$ cat config.mk
export PLATFORM = ihp-sg13g2
export DESIGN_NAME = ac_match_collector
export DESIGN_NICKNAME = d
export VERILOG_FILES = /design/src/rtl/ac_match_collector.sv
export SDC_FILE = /design/constraint.sdc
export NUM_CORES = 1
export LEC_CHECK = 0
export ABC_AREA = 1
export BUFFER_PORTS_ARGS = -buffer_cell sg13g2_buf_2
export CAP_MARGIN = 20
export CORE_AREA = 20 20 142 194
export CTS_BUF_LIST = sg13g2_buf_16
export DETAILED_ROUTE_END_ITERATION = 7
export DIE_AREA = 0 0 162 214
export PLACE_DENSITY = 0.85
export SYNTH_ARGS = -nofsm -noshare
export SYNTH_HDL_FRONTEND = slang
export SYNTH_SLANG_ARGS = --single-unit
$ cat constraint.sdc
create_clock -name CLK -period 2 [get_ports CLK]
set_clock_uncertainty 0.1 [all_clocks]
set_input_delay 0 -clock CLK [delete_from_list [all_inputs] [get_ports CLK]]
set_output_delay 0 -clock CLK [all_outputs]
set_load 0.01 [all_outputs]
$ cat src/rtl/ac_match_collector.sv
// ac_match_collector: tags Aho-Corasick match vectors with stream position, buffers them, serialises one (pattern, position) report per handshake.
// Optional macro AC_MATCH_TOTAL_EN builds a saturating count of completed handshakes on MATCH_TOTAL.
module ac_match_collector #(
    parameter int PAT_N = 4,
    parameter int POS_W = 8,
    parameter int DEPTH = 8
) (
    input  logic                       CLK,
    input  logic                       RST,
    input  logic                       EN,
    input  logic                       CLR,
    input  logic [PAT_N-1:0]           MATCH,
    output logic                       OUT_VALID,
    input  logic                       OUT_READY,
    output logic [$clog2(PAT_N)-1:0]   OUT_PAT,
    output logic [POS_W-1:0]           OUT_POS,
    output logic                       OVERFLOW,
    output logic [$clog2(DEPTH):0]     LEVEL,
    output logic [15:0]                MATCH_TOTAL
);
    localparam int PW = $clog2(PAT_N);
    localparam int AW = $clog2(DEPTH);
    logic [PAT_N-1:0] mask_mem [DEPTH];
    logic [POS_W-1:0] pos_mem [DEPTH];
    logic [AW-1:0]    wr_ptr, rd_ptr;
    logic [AW:0]      count;
    logic [POS_W-1:0] pos;
    logic [PAT_N-1:0] head_mask, head_rest;
    logic [PW-1:0]    low_idx;
    logic             hs, pop, push_req, push, full;

    assign head_mask = mask_mem[rd_ptr];
    assign head_rest = head_mask & (head_mask - PAT_N'(1));
    always_comb begin
        low_idx = '0;
        for (int i = PAT_N - 1; i >= 0; i--)
            if (head_mask[i]) low_idx = PW'(i);
    end

    assign OUT_VALID = count != '0;
    assign OUT_PAT   = OUT_VALID ? low_idx : '0;
    assign OUT_POS   = OUT_VALID ? pos_mem[rd_ptr] : '0;
    assign LEVEL     = count;
    assign hs        = OUT_VALID & OUT_READY;
    assign pop       = hs & (head_rest == '0);
    assign push_req  = EN & (|MATCH);
    assign full      = count == (AW+1)'(DEPTH);
    // When full, rd_ptr == wr_ptr: the push write below overrides the head update.
    assign push      = push_req & (!full | pop);

    always_ff @(posedge CLK) begin
        if (hs) mask_mem[rd_ptr] <= head_rest;
        if (push) begin
            mask_mem[wr_ptr] <= MATCH;
            pos_mem[wr_ptr]  <= pos;
        end
    end

    always_ff @(posedge CLK or posedge RST) begin
        if (RST) begin
            wr_ptr   <= '0;
            rd_ptr   <= '0;
            count    <= '0;
            pos      <= '0;
            OVERFLOW <= 1'b0;
        end else if (CLR) begin
            wr_ptr   <= '0;
            rd_ptr   <= '0;
            count    <= '0;
            pos      <= '0;
            OVERFLOW <= 1'b0;
        end else begin
            if (EN) pos <= pos + POS_W'(1);
            if (push) wr_ptr <= wr_ptr + AW'(1);
            if (pop) rd_ptr <= rd_ptr + AW'(1);
            count <= count + (AW+1)'(push) - (AW+1)'(pop);
            if (push_req && !push) OVERFLOW <= 1'b1;
        end
    end

`ifdef AC_MATCH_TOTAL_EN
    logic [15:0] total;
    always_ff @(posedge CLK or posedge RST) begin
        if (RST) total <= '0;
        else if (CLR) total <= '0;
        else if (hs && total != 16'hFFFF) total <= total + 16'd1;
    end
    assign MATCH_TOTAL = total;
`else
    assign MATCH_TOTAL = '0;
`endif
endmodule

==> results of run 1 <==
routing by layer:
layer	global-route usage (%)	share of wire, %	vias up	wire length (microns)
Metal5	0	0.39	-	134
Metal4	2.56	19	22	6550
Metal3	13.7	34	805	11700
Metal2	31.6	46	3264	16000
Metal1	-	-	2962	-
flip-flops by register name (all words and copies together) (netlist names):
signal / flops
LEVEL: 4
mask_mem: 32
pos_mem: 64
OVERFLOW: 1
wr_ptr: 3
rd_ptr: 3
pos: 8
worst max-delay path by stage:
stage,from,endpoint,slack (ns),cells after the start
2_1_floorplan,rd_ptr[1],mask_mem[1][1],0.08,21
3_3_place_gp,rd_ptr[2],mask_mem[5][3],-0.02,17
3_5_place_dp,rd_ptr[2],pos_mem[5][5],-0.1,16
4_1_cts,rd_ptr[1],LEVEL[2],-0.0004,19
5_1_grt,rd_ptr[1],pos_mem[2][7],-0.30,19
6_report,rd_ptr[0],pos_mem[3][5],-0.23,19
through the flow:
stage          cell area (sq um)  total power, W  util, %  setup slack [ns]  hold WS [ns]
3_5_place_dp               12300         0.00640     59.5           -0.0959        0.0460
4_1_cts                    15100          0.0115     73.0         -0.000371        0.0158
6_report                   15900          0.0123     77.1            -0.227        0.0620
2_1_floorplan              12100         0.00569        -            0.0819        0.0197
3_3_place_gp               12300         0.00634     59.5           -0.0212        0.0398
5_1_grt                    15900          0.0126     77.1            -0.299        0.0403
cell families (layout without fill, tap and decap cells):
kind of cell,Yosys count,after routing
AND/OR/NAND/NOR,397,397
AO/OA/AOI/OAI,122,122
flip-flops,115,115
buffers and inverters,112,282
other,2,112
XOR/XNOR,2,2
final cells by class:
| type | count | area (sq um) |
|---|---|---|
| Clock inverter | 13 | 70.8 |
| Inverter | 59 | 385 |
| Timing Repair Buffer | 161 | 2030 |
| Tie cell | 112 | 813 |
| Sequential cell | 115 | 5640 |
| Clock buffer | 49 | 2220 |
| Fill cell | 721 | 4740 |
| Multi-Input combinational cell | 521 | 4760 |
cell usage in the layout, fill, tap and decap left out, types with 9 or more instances in the layout:
master    netlist  final
buf_2           4     36
buf_16          2     54
inv_1          54     64
tiehi           1     96
buf_8          17     33
nand2_1       102     75
nand3_1        62     62
tielo           1     16
nand2b_1       41     41
dfrbpq_1      115    112
nor3_1         40     31
nor3_2          0      9
buf_1          30     79
nor2_2         16     26
and3_1          9      9
nand2_2        12     39
a21oi_1        98     86
o21ai_1        15     15
a21oi_2         3     15
nor2_1        102     92
where the power goes:
part           switching, W  internal [W]
Clock               0.00123       0.00356
Combinational       0.00181       0.00132
Sequential         0.000329       0.00404
worst min-delay path, stage by stage:
cell	delay, ns
buf_2	0.06
buf_1	0.20
nand2_1	0.08
nand3_1	0.06
repair_timing:
action,CTS,global route
hold buffers,4,0
pin swaps,12,36
hold endpoints to repair,19,0
resized for setup,28,114
setup endpoints to repair,86,105
setup buffers,38,29
==> impl_results.md, run 1 <==
* Synthesized area at 0.0113 sq mm
* Worst reg2reg endpoint: pos_mem[3][5]
* Post-route insts no fill at 1030
* Slew margin rel. at 86.0%
* Synth top area share at 50.0%
* Area Growth Syn to Fin at 41.3%
* R2r setup slk at -0.23 ns
* Simple-gate share of the synthesized area at 29.6%
* Total grt overflow at 0
* Critical path arrival at 2.27 ns
* Crit share post-route at 111%
* Post-synthesis compound-gate area fraction at 10.1%
* H-Tree Level Count at 5
* Worst-margin pin slew at 0.351 ns
* Ys flop type: dfrbpq_1
* Most frequent CP cell: nand2_2
* First-pass DRT Iterations at 5
* Die Wd at 162 microns
* Largest delay share family, worst path: simple AND/OR/NAND/NOR gates
* Synth warn at 1
* Mean Syn Cell Area at 15.0 sq um
* Overall global routing resource usage at 11.3%
* Lkg Pwr at 474 nW
* Failing checks: max-fanout violations, negative setup slack
* Synth area leader: dfrbpq_1
* Crit path time final at 2.23 ns
* IO Pins at 41
* WL per Instance at 33.4 microns
* Fmax at 0.449 GHz
* Row cnt at 45
* DIE AREA at 0.0347 sq mm
* Worst Min Path Start: MATCH[2]
* Commonest cells post-synth: dfrbpq_1 (115), nand2_1 (102), nor2_1 (102)
* Number of global-route vias before repair at 6069
* Core area at 0.0207 sq mm
* Min-Delay Endpoint: mask_mem[5][2]
* Largest family of logic cells by synthesized area: simple AND/OR/NAND/NOR gates
* WP data required at 2.04 ns
* Max-fanout violation count at 1
* DRC at 0
* Initial antenna violation count at 0
* Final worst slack at -0.227 ns
* Worst path buffer plus inverter count at 5
* Class of the worst hold path: in2reg
* Synth unique cells at 30
* Avg Vias per Cell at 6.85
* Via count of the routed design at 7053
* Hold Vio Cnt, Final at 0
* I/O Buffers at 24
* Xor and xnor area share after synthesis at 0.258%
* Worst Path Class, Setup: reg2reg
* Clock Latency Late Sink at 0.29 ns
* Reg2reg path depth at 19
* Worst VDD drop at 15100 uV
* Clock sink count at 115
* Final count of negative-setup-slack endpoints at 102
* Most frequent cell after synthesis: dfrbpq_1
* Initial core utilization at 54.5%
* Final net count at 1028
* Cells after DPL at 908
* Reg-to-Reg Start: rd_ptr[0]
* Longest Clk Path Bufs at 3
* Seq/Total Area, Yosys at 50.0%
* Starting DRT DRC Count at 893
* HPWL Detailed at 16.4 mm
* Crit start category: flip-flop
* Slew Viols, Final at 0
* Root Driver: buf_16
* Critical-path top delay cell: dfrbpq_2
* CTS tree: done
* Largest net degree at the start of global routing at 17
* RSZ-0062 raised after global routing: yes
* Die Span Y at 214 microns
* PwrDens at 772 mW/mm^2
* Post-route antenna net violation count at 0
* Max Fanout on Critical Path at 8
* Synth area leaders: dfrbpq_1 (50%), a21oi_1 (7.9%), nand2_1 (6.6%)
* Setup TNS at -14.83 ns
* MaxCap Viol Count at 0
* Antenna cell count at 0
* Share of post-route cells with drive strength above 1 at 22.3%
* Mapped Cells at 750
* First-pass GRT wire length at 43.4 mm
* Flops & latches, synth at 115
* Max incr delay on CP at 0.20 ns
* Clk slew on worst S/H paths at 0.02 ns
* Final GP Congestion at 0.504
* Cell Chain, Critical Path: buf_8 -> buf_8 -> nor2_2 -> nand2_2 -> nand2_2 -> nand2_2 -> nand3_1 -> nor2_2 -> nor2b_2 -> nor2_2 -> nand2_2 -> nand2b_2 -> and2_2 -> nand2_2 -> nor2_2 -> buf_2 -> buf_8 -> buf_1 -> a21oi_1
* Status: complete, but fails checks
* Crit. End Element: flip-flop
* CTS buffer count at 49
* Worst Hold Depth at 4
* Total wire length at 34.4 mm
* Tapcell Cnt at 0
* Multiplexer share of the synthesized area at 0%
(Power assumes the default switching activity.)
==> inputs of run 2 (changes only) <==
--- a/config.mk
+++ b/config.mk
@@ -8,11 +8,11 @@
 export ABC_AREA = 1
 export BUFFER_PORTS_ARGS = -buffer_cell sg13g2_buf_2
 export CAP_MARGIN = 20
-export CORE_AREA = 20 20 142 194
+export CORE_AREA = 20 20 201 276
 export CTS_BUF_LIST = sg13g2_buf_16
 export DETAILED_ROUTE_END_ITERATION = 7
-export DIE_AREA = 0 0 162 214
-export PLACE_DENSITY = 0.85
+export DIE_AREA = 0 0 221 296
+export PLACE_DENSITY = 0.48
 export SYNTH_ARGS = -nofsm -noshare
 export SYNTH_HDL_FRONTEND = slang
 export SYNTH_SLANG_ARGS = --single-unit
==> impl_results.md, run 2 (same netlist as run 1, synthesis figures left out) <==
* Crit start category: flip-flop
* Final count of negative-setup-slack endpoints at 0 (-100%)
* Slew Viols, Final at 0 (unchanged)
* Lkg Pwr at 1960 nW (+310%)
* Largest Register: pos_mem
* Clock Latency Late Sink at 0.29 ns (about the same)
* Commonest non-fill, non-tap cells in the layout: dfrbpq_1 (113), tiehi (96), nand2_1 (87), buf_1 (71), inv_1 (66)
* RSZ-0062 raised after global routing: yes
* Pre-CTS WS at 0.00490 ns (+0.101 ns)
* Reg2reg path depth at 19 (unchanged)
* Die Wd at 221 microns (+36%)
* Most common cell after layout, fill and taps aside: dfrbpq_1
* Post-route antenna net violation count at 0 (unchanged)
* Area Growth Syn to Fin at 44.1%
* Die Span Y at 296 microns (+38%)
* Number of global-route vias before repair at 5429 (-11%)
* Worst Path Class, Setup: reg2reg
* R2r setup slk at 0.02 ns (+0.25 ns)
* Row cnt at 67 (+49%)
* First-pass GRT wire length at 38.2 mm (-12%)
* Total wire length at 25.7 mm (-25%)
* Clk slew on worst S/H paths at 0.02 ns (about the same)
* Class of the worst hold path: in2reg
* Max Fanout on Critical Path at 8 (unchanged)
* Largest net degree at the start of global routing at 17 (unchanged)
* Fmax at 0.505 GHz (+12%)
* Setup TNS at 0 ns (+14.83 ns)
* HPWL Detailed at 19.3 mm (+18%)
* Final net count at 1023 (-0.49%)
* Max reg flops at 64 (unchanged)
* Starting DRT DRC Count at 243 (-73%)
* Initial antenna violation count at 0 (unchanged)
* MaxCap Viol Count at 0 (unchanged)
* WP data required at 2.06 ns (+0.02 ns)
* DRC at 0 (unchanged)
* IO Pins at 41 (unchanged)
* Avg Vias per Cell at 5.36 (-22%)
* Worst reg2reg endpoint: pos_mem[5][0]
* Crit. End Element: flip-flop
* Crit share post-route at 99.1% (-12 points)
* Min-Delay Endpoint: mask_mem[2][2]
* Reg-to-Reg Start: rd_ptr[0]
* Worst-margin pin slew at 0.356 ns (+0.00453 ns)
* Worst Min Path Start: MATCH[2]
* Crit path time final at 1.98 ns (-0.246 ns)
* Longest Clk Path Bufs at 3 (unchanged)
* Placed cell area at 0.0127 sq mm (+3.6%)
* Tapcell Cnt at 0 (unchanged)
* Worst Hold Depth at 4 (unchanged)
* Status: complete, but fails checks
* PwrDens at 719 mW/mm^2 (-6.9%)
* Clock sink count at 115 (unchanged)
* Overall global routing resource usage at 5.25% (-6.1 points)
* Critical path arrival at 2.04 ns (-0.23 ns)
* First-pass DRT Iterations at 4 (-1)
* Max-fanout violation count at 1 (unchanged)
* H-Tree Level Count at 5 (unchanged)
* WL per Instance at 25.1 microns (-25%)
* Share of post-route cells with drive strength above 1 at 28.7% (+6.4 points)
* Final worst slack at 0.0187 ns (+0.246 ns)
* CTS tree: done
* Top Registers: pos_mem x64, mask_mem x32, pos x8
* DIE AREA at 0.0654 sq mm (+89%)
* Via count of the routed design at 5499 (-22%)
* Total grt overflow at 0 (unchanged)
* CTS buffer count at 49 (unchanged)
* Final GP Congestion at 0.493 (-2.1%)
* Slew margin rel. at 85.8% (-0.18 points)
* Worst VDD drop at 11100 uV (-27%)
* Core area at 0.0457 sq mm (+120%)
* Antenna cell count at 0 (unchanged)
* Power Total at 0.0117 W (-5.0%)
* Initial core utilization at 24.7% (-30 points)
* Hold Vio Cnt, Final at 0 (unchanged)
* Failing checks: max-fanout violations
* I/O Buffers at 24 (unchanged)
* Root Driver: buf_16
* Final Instance Area at 0.0162 sq mm (+2.0%)
run 2: how the worst max path moves through the flow:
stage              start        endpoint  slack, ns  depth (start not counted)
6_report       rd_ptr[0]   pos_mem[5][0]       0.02                         19
5_1_grt        rd_ptr[1]   pos_mem[5][7]      -0.12                         18
4_1_cts        rd_ptr[0]   pos_mem[1][4]    0.00003                         21
3_5_place_dp   rd_ptr[0]   pos_mem[4][3]      0.005                         20
3_3_place_gp   rd_ptr[0]  mask_mem[7][3]       0.02                         21
2_1_floorplan  rd_ptr[1]  mask_mem[1][1]       0.08                         21
run 2: cell type report:
cell class	instances	area, sq um
Sequential cell	115	5640
Clock inverter	13	70.8
Timing Repair Buffer	156	2050
Fill cell	2991	29500
Tie cell	112	813
Clock buffer	49	2220
Inverter	59	381
Multi-Input combinational cell	521	5060
run 2: repair_timing:
| action | 4_1_cts | 5_1_grt |
|---|---|---|
| setup buffers | 0 | 20 |
| setup endpoints to repair | 3 | 99 |
| pin swaps | 0 | 28 |
| endpoints found under the hold margin | 22 | 0 |
| hold buffers | 3 | 0 |
| resized for setup | 2 | 172 |
run 2: power by group:
group / internal (W) / switching, W
Clock: 0.00356 / 0.00116
Combinational: 0.00119 / 0.00143
Sequential: 0.00404 / 0.000287
Total: 0.00880 / 0.00288
run 2: metal layers:
| metal | up-vias | track usage [%] | wire, microns |
|---|---|---|---|
| Metal4 | 0 | 0.218 | 652 |
| Metal2 | 2448 | 14.3 | 15600 |
| Metal5 | - | 0 | 0 |
| Metal1 | 2953 | - | - |
| Metal3 | 98 | 7.21 | 9430 |
run 2: worst max-delay path, stage by stage, from the launching register on:
cell and delay (ns):
dfrbpq_2 0.18, buf_8 0.10, buf_8 0.08, nor2_2 0.06, nor2_2 0.05, nor2_1 0.07
nand3_1 0.17, nor2_2 0.12, nor2b_2 0.05, nor2_2 0.07, nand2_2 0.07, nand2b_2 0.04
and2_2 0.12, nand2_2 0.07, buf_2 0.10, nor2_2 0.11, buf_8 0.12, buf_2 0.08
nor2_1 0.03, a21oi_1 0.06
run 2: through the flow:
| stage | hold slack, ns | instances | util [%] |
|---|---|---|---|
| 2_1_floorplan | 0.0197 | 860 | - |
| 4_1_cts | 0.0362 | 1008 | 33.0 |
| 6_report | 0.0619 | 1025 | 35.5 |
| 5_1_grt | 0.0564 | 1025 | 35.5 |
| 3_5_place_dp | 0.0758 | 943 | 27.9 |
| 3_3_place_gp | 0.0767 | 943 | 27.9 |
==> inputs of run 3 (changes only) <==
--- a/config.mk
+++ b/config.mk
@@ -7,9 +7,9 @@
 export LEC_CHECK = 0
 export ABC_AREA = 1
 export BUFFER_PORTS_ARGS = -buffer_cell sg13g2_buf_2
-export CAP_MARGIN = 20
+export CAP_MARGIN = 15
 export CORE_AREA = 20 20 201 276
-export CTS_BUF_LIST = sg13g2_buf_16
+export CTS_BUF_LIST = sg13g2_buf_2
 export DETAILED_ROUTE_END_ITERATION = 7
 export DIE_AREA = 0 0 221 296
 export PLACE_DENSITY = 0.48
==> impl_results.md, run 3 (same netlist as run 1, synthesis figures left out) <==
* Via count of the routed design at 5480 (-0.35%)
* HPWL Detailed at 19.3 mm (unchanged)
* Total grt overflow at 0 (unchanged)
* Reg2reg path depth at 18 (-1)
* WL per Instance at 24.8 microns (-1.3%)
* Hold Vio Cnt, Final at 0 (unchanged)
* Critical path depth at 18 (-1)
* Longest Clk Path Bufs at 3 (unchanged)
* Root Driver: buf_2
* Reg-to-Reg Start: rd_ptr[0]
* Max reg flops at 64 (unchanged)
* DIE AREA at 0.0654 sq mm (unchanged)
* First-pass GRT wire length at 38.0 mm (-0.60%)
* Crit share post-route at 98.9% (-0.21 points)
* Max incr delay on CP at 0.20 ns (+0.02 ns)
* Lkg Pwr at 2010 nW (+2.5%)
* Crit. End Element: flip-flop
* Final GP Congestion at 0.493 (unchanged)
* Hold WS at 0.0805 ns (+0.0186 ns)
* Commonest non-fill, non-tap cells in the layout: dfrbpq_1 (113), tiehi (96), buf_2 (89), nand2_1 (87), a21oi_1 (72)
* Starting DRT DRC Count at 197 (-19%)
* Clock Latency Late Sink at 0.43 ns (+0.14 ns)
* Total wire length at 25.4 mm (-1.3%)
* Avg Vias per Cell at 5.35 (-0.35%)
* Slew margin rel. at 86.0% (+0.17 points)
* Largest net degree at the start of global routing at 17 (unchanged)
* Die Wd at 221 microns (unchanged)
* Max Fanout on Critical Path at 8 (unchanged)
* Initial core utilization at 24.7% (unchanged)
* Row cnt at 67 (unchanged)
* Share of post-route cells with drive strength above 1 at 26.3% (-2.3 points)
* Status: complete, but fails checks
* Most frequent CP cell: nor2_2
* Die Span Y at 296 microns (unchanged)
* Slew Viols, Final at 0 (unchanged)
* Worst path buffer plus inverter count at 4 (-1)
* Max-fanout violation count at 1 (unchanged)
* Largest Register: pos_mem
* I/O Buffers at 24 (unchanged)
* Worst-margin pin slew at 0.352 ns (-0.00431 ns)
* Clock sink count at 115 (unchanged)
* Worst Min Path Start: EN
* Final count of negative-setup-slack endpoints at 0 (unchanged)
* Overall global routing resource usage at 5.21% (-0.037 points)
* Worst Path Class, Setup: reg2reg
* PwrDens at 555 mW/mm^2 (-23%)
* Class of the worst hold path: in2reg
* CTS tree: done
* Clk slew on worst S/H paths at 0.05 ns (+0.03 ns)
* Worst VDD drop at 10300 uV (-6.7%)
* Core area at 0.0457 sq mm (unchanged)
* Crit path time final at 1.98 ns (-0.00410 ns)
* Critical path arrival at 2.17 ns (+0.13 ns)
* DRC at 0 (unchanged)
* IO Pins at 41 (unchanged)
* RSZ-0062 raised after global routing: yes
* Worst Hold Depth at 4 (unchanged)
* Fmax at 0.506 GHz (+0.21%)
* Critical-path top delay cell: dfrbpq_2
* Power Total at 0.00798 W (-32%)
* Routed wl Metal4 at 565 microns (-13%)
* Post-route Metal2 wirelength at 15.5 mm (-0.85%)
* Post-route antenna net violation count at 0 (unchanged)
* First-pass DRT Iterations at 4 (unchanged)
* Largest delay share family, worst path: simple AND/OR/NAND/NOR gates
* Tapcell Cnt at 0 (unchanged)
* Initial antenna violation count at 0 (unchanged)
* H-Tree Level Count at 5 (unchanged)
* Crit start category: flip-flop
* R2r setup slk at 0.02 ns (about the same)
* Metal3 Routed Length at 9.31 mm (-1.2%)
* CTS buffer count at 49 (unchanged)
* MaxCap Viol Count at 0 (unchanged)
* Top Registers: pos_mem x64, mask_mem x32, pos x8
* Most common cell after layout, fill and taps aside: dfrbpq_1
* Worst Setup SP: rd_ptr[0]
* Cell Chain, Critical Path: buf_8 -> buf_16 -> nor2_2 -> nor3_2 -> nor2_1 -> nand3_1 -> nor2_2 -> nor2b_2 -> nor2_2 -> nand2_2 -> nand2b_2 -> and2_2 -> nand2_2 -> nor2_2 -> buf_2 -> buf_8 -> nor2_2 -> a21oi_1
* WP data required at 2.20 ns (+0.14 ns)
* Antenna cell count at 0 (unchanged)
* Failing checks: max-fanout violations
* Number of global-route vias before repair at 5437 (+0.15%)
* Final net count at 1023 (unchanged)
* Area Growth Syn to Fin at 27.5%
==> run 3: cell types whose count changed in the layout (fill, tap and decap cells not counted), sizes merged <==
cell,previous run,this run
buf,202,195
dlygate4sd3,3,10
==> run 3: layout make-up <==
cell class                 count  area (sq um)
clock buffer                  49           445
clock inverter                13          70.8
fill                        3156         31300
inverter                      59           383
multi-input combinational    521          4960
sequential                   115          5640
tie                          112           813
timing repair buffer         156          2060
==> run 3: repair_timing <==
item,4_1_cts,5_1_grt
pin swaps,1,30
endpoints found under the setup margin,6,107
hold endpoints to repair,54,0
hold buffers,10,0
gates resized for setup,5,144
setup buffers,0,12
==> run 3: path summary, 6_finish.rpt <==
| kind | end |
|---|---|
| min | pos[1] |
| max reg2reg | pos_mem[2][6] |
| max | pos_mem[2][6] |
| min in group asynchronous | pos[6] |
| max in group asynchronous | wr_ptr[2] |
| min reg2reg | mask_mem[7][1] |
==> run 3: per-layer routing <==
layer | up-vias | share of wire [%] | global-route usage, %
Metal5 | - | 0 | 0
Metal1 | 2941 | - | -
Metal2 | 2447 | 61 | 14.2
Metal3 | 92 | 37 | 7.24
Metal4 | 0 | 2.2 | 0.139
==> run 3: through the flow <==
step	setup slack, ns	instances	instance area, sq um	TNS (ns)	utilization (%)
global placement	0.0213	943	12700	0	27.9
floorplan	0.0819	860	12100	0	-
global route	-0.121	1025	14400	-6.77	31.4
finish	0.0228	1025	14400	0	31.4
detailed placement	0.00490	943	12700	0	27.9
CTS	0.0101	1015	13400	0	29.4
==> run 3: tightest hold or removal path, delay by kind of cell <==
kind,cells,cell delay [ns]
buffers and inverters,2,0.46
AOI/OAI and AO/OA,1,0.07
and+or+nand+nor,1,0.04
==> run 3: power by group <==
part           internal [W]  switching, W
sequential          0.00401      0.000275
clock              0.000499      0.000638
combinational       0.00114       0.00140
total               0.00566       0.00232
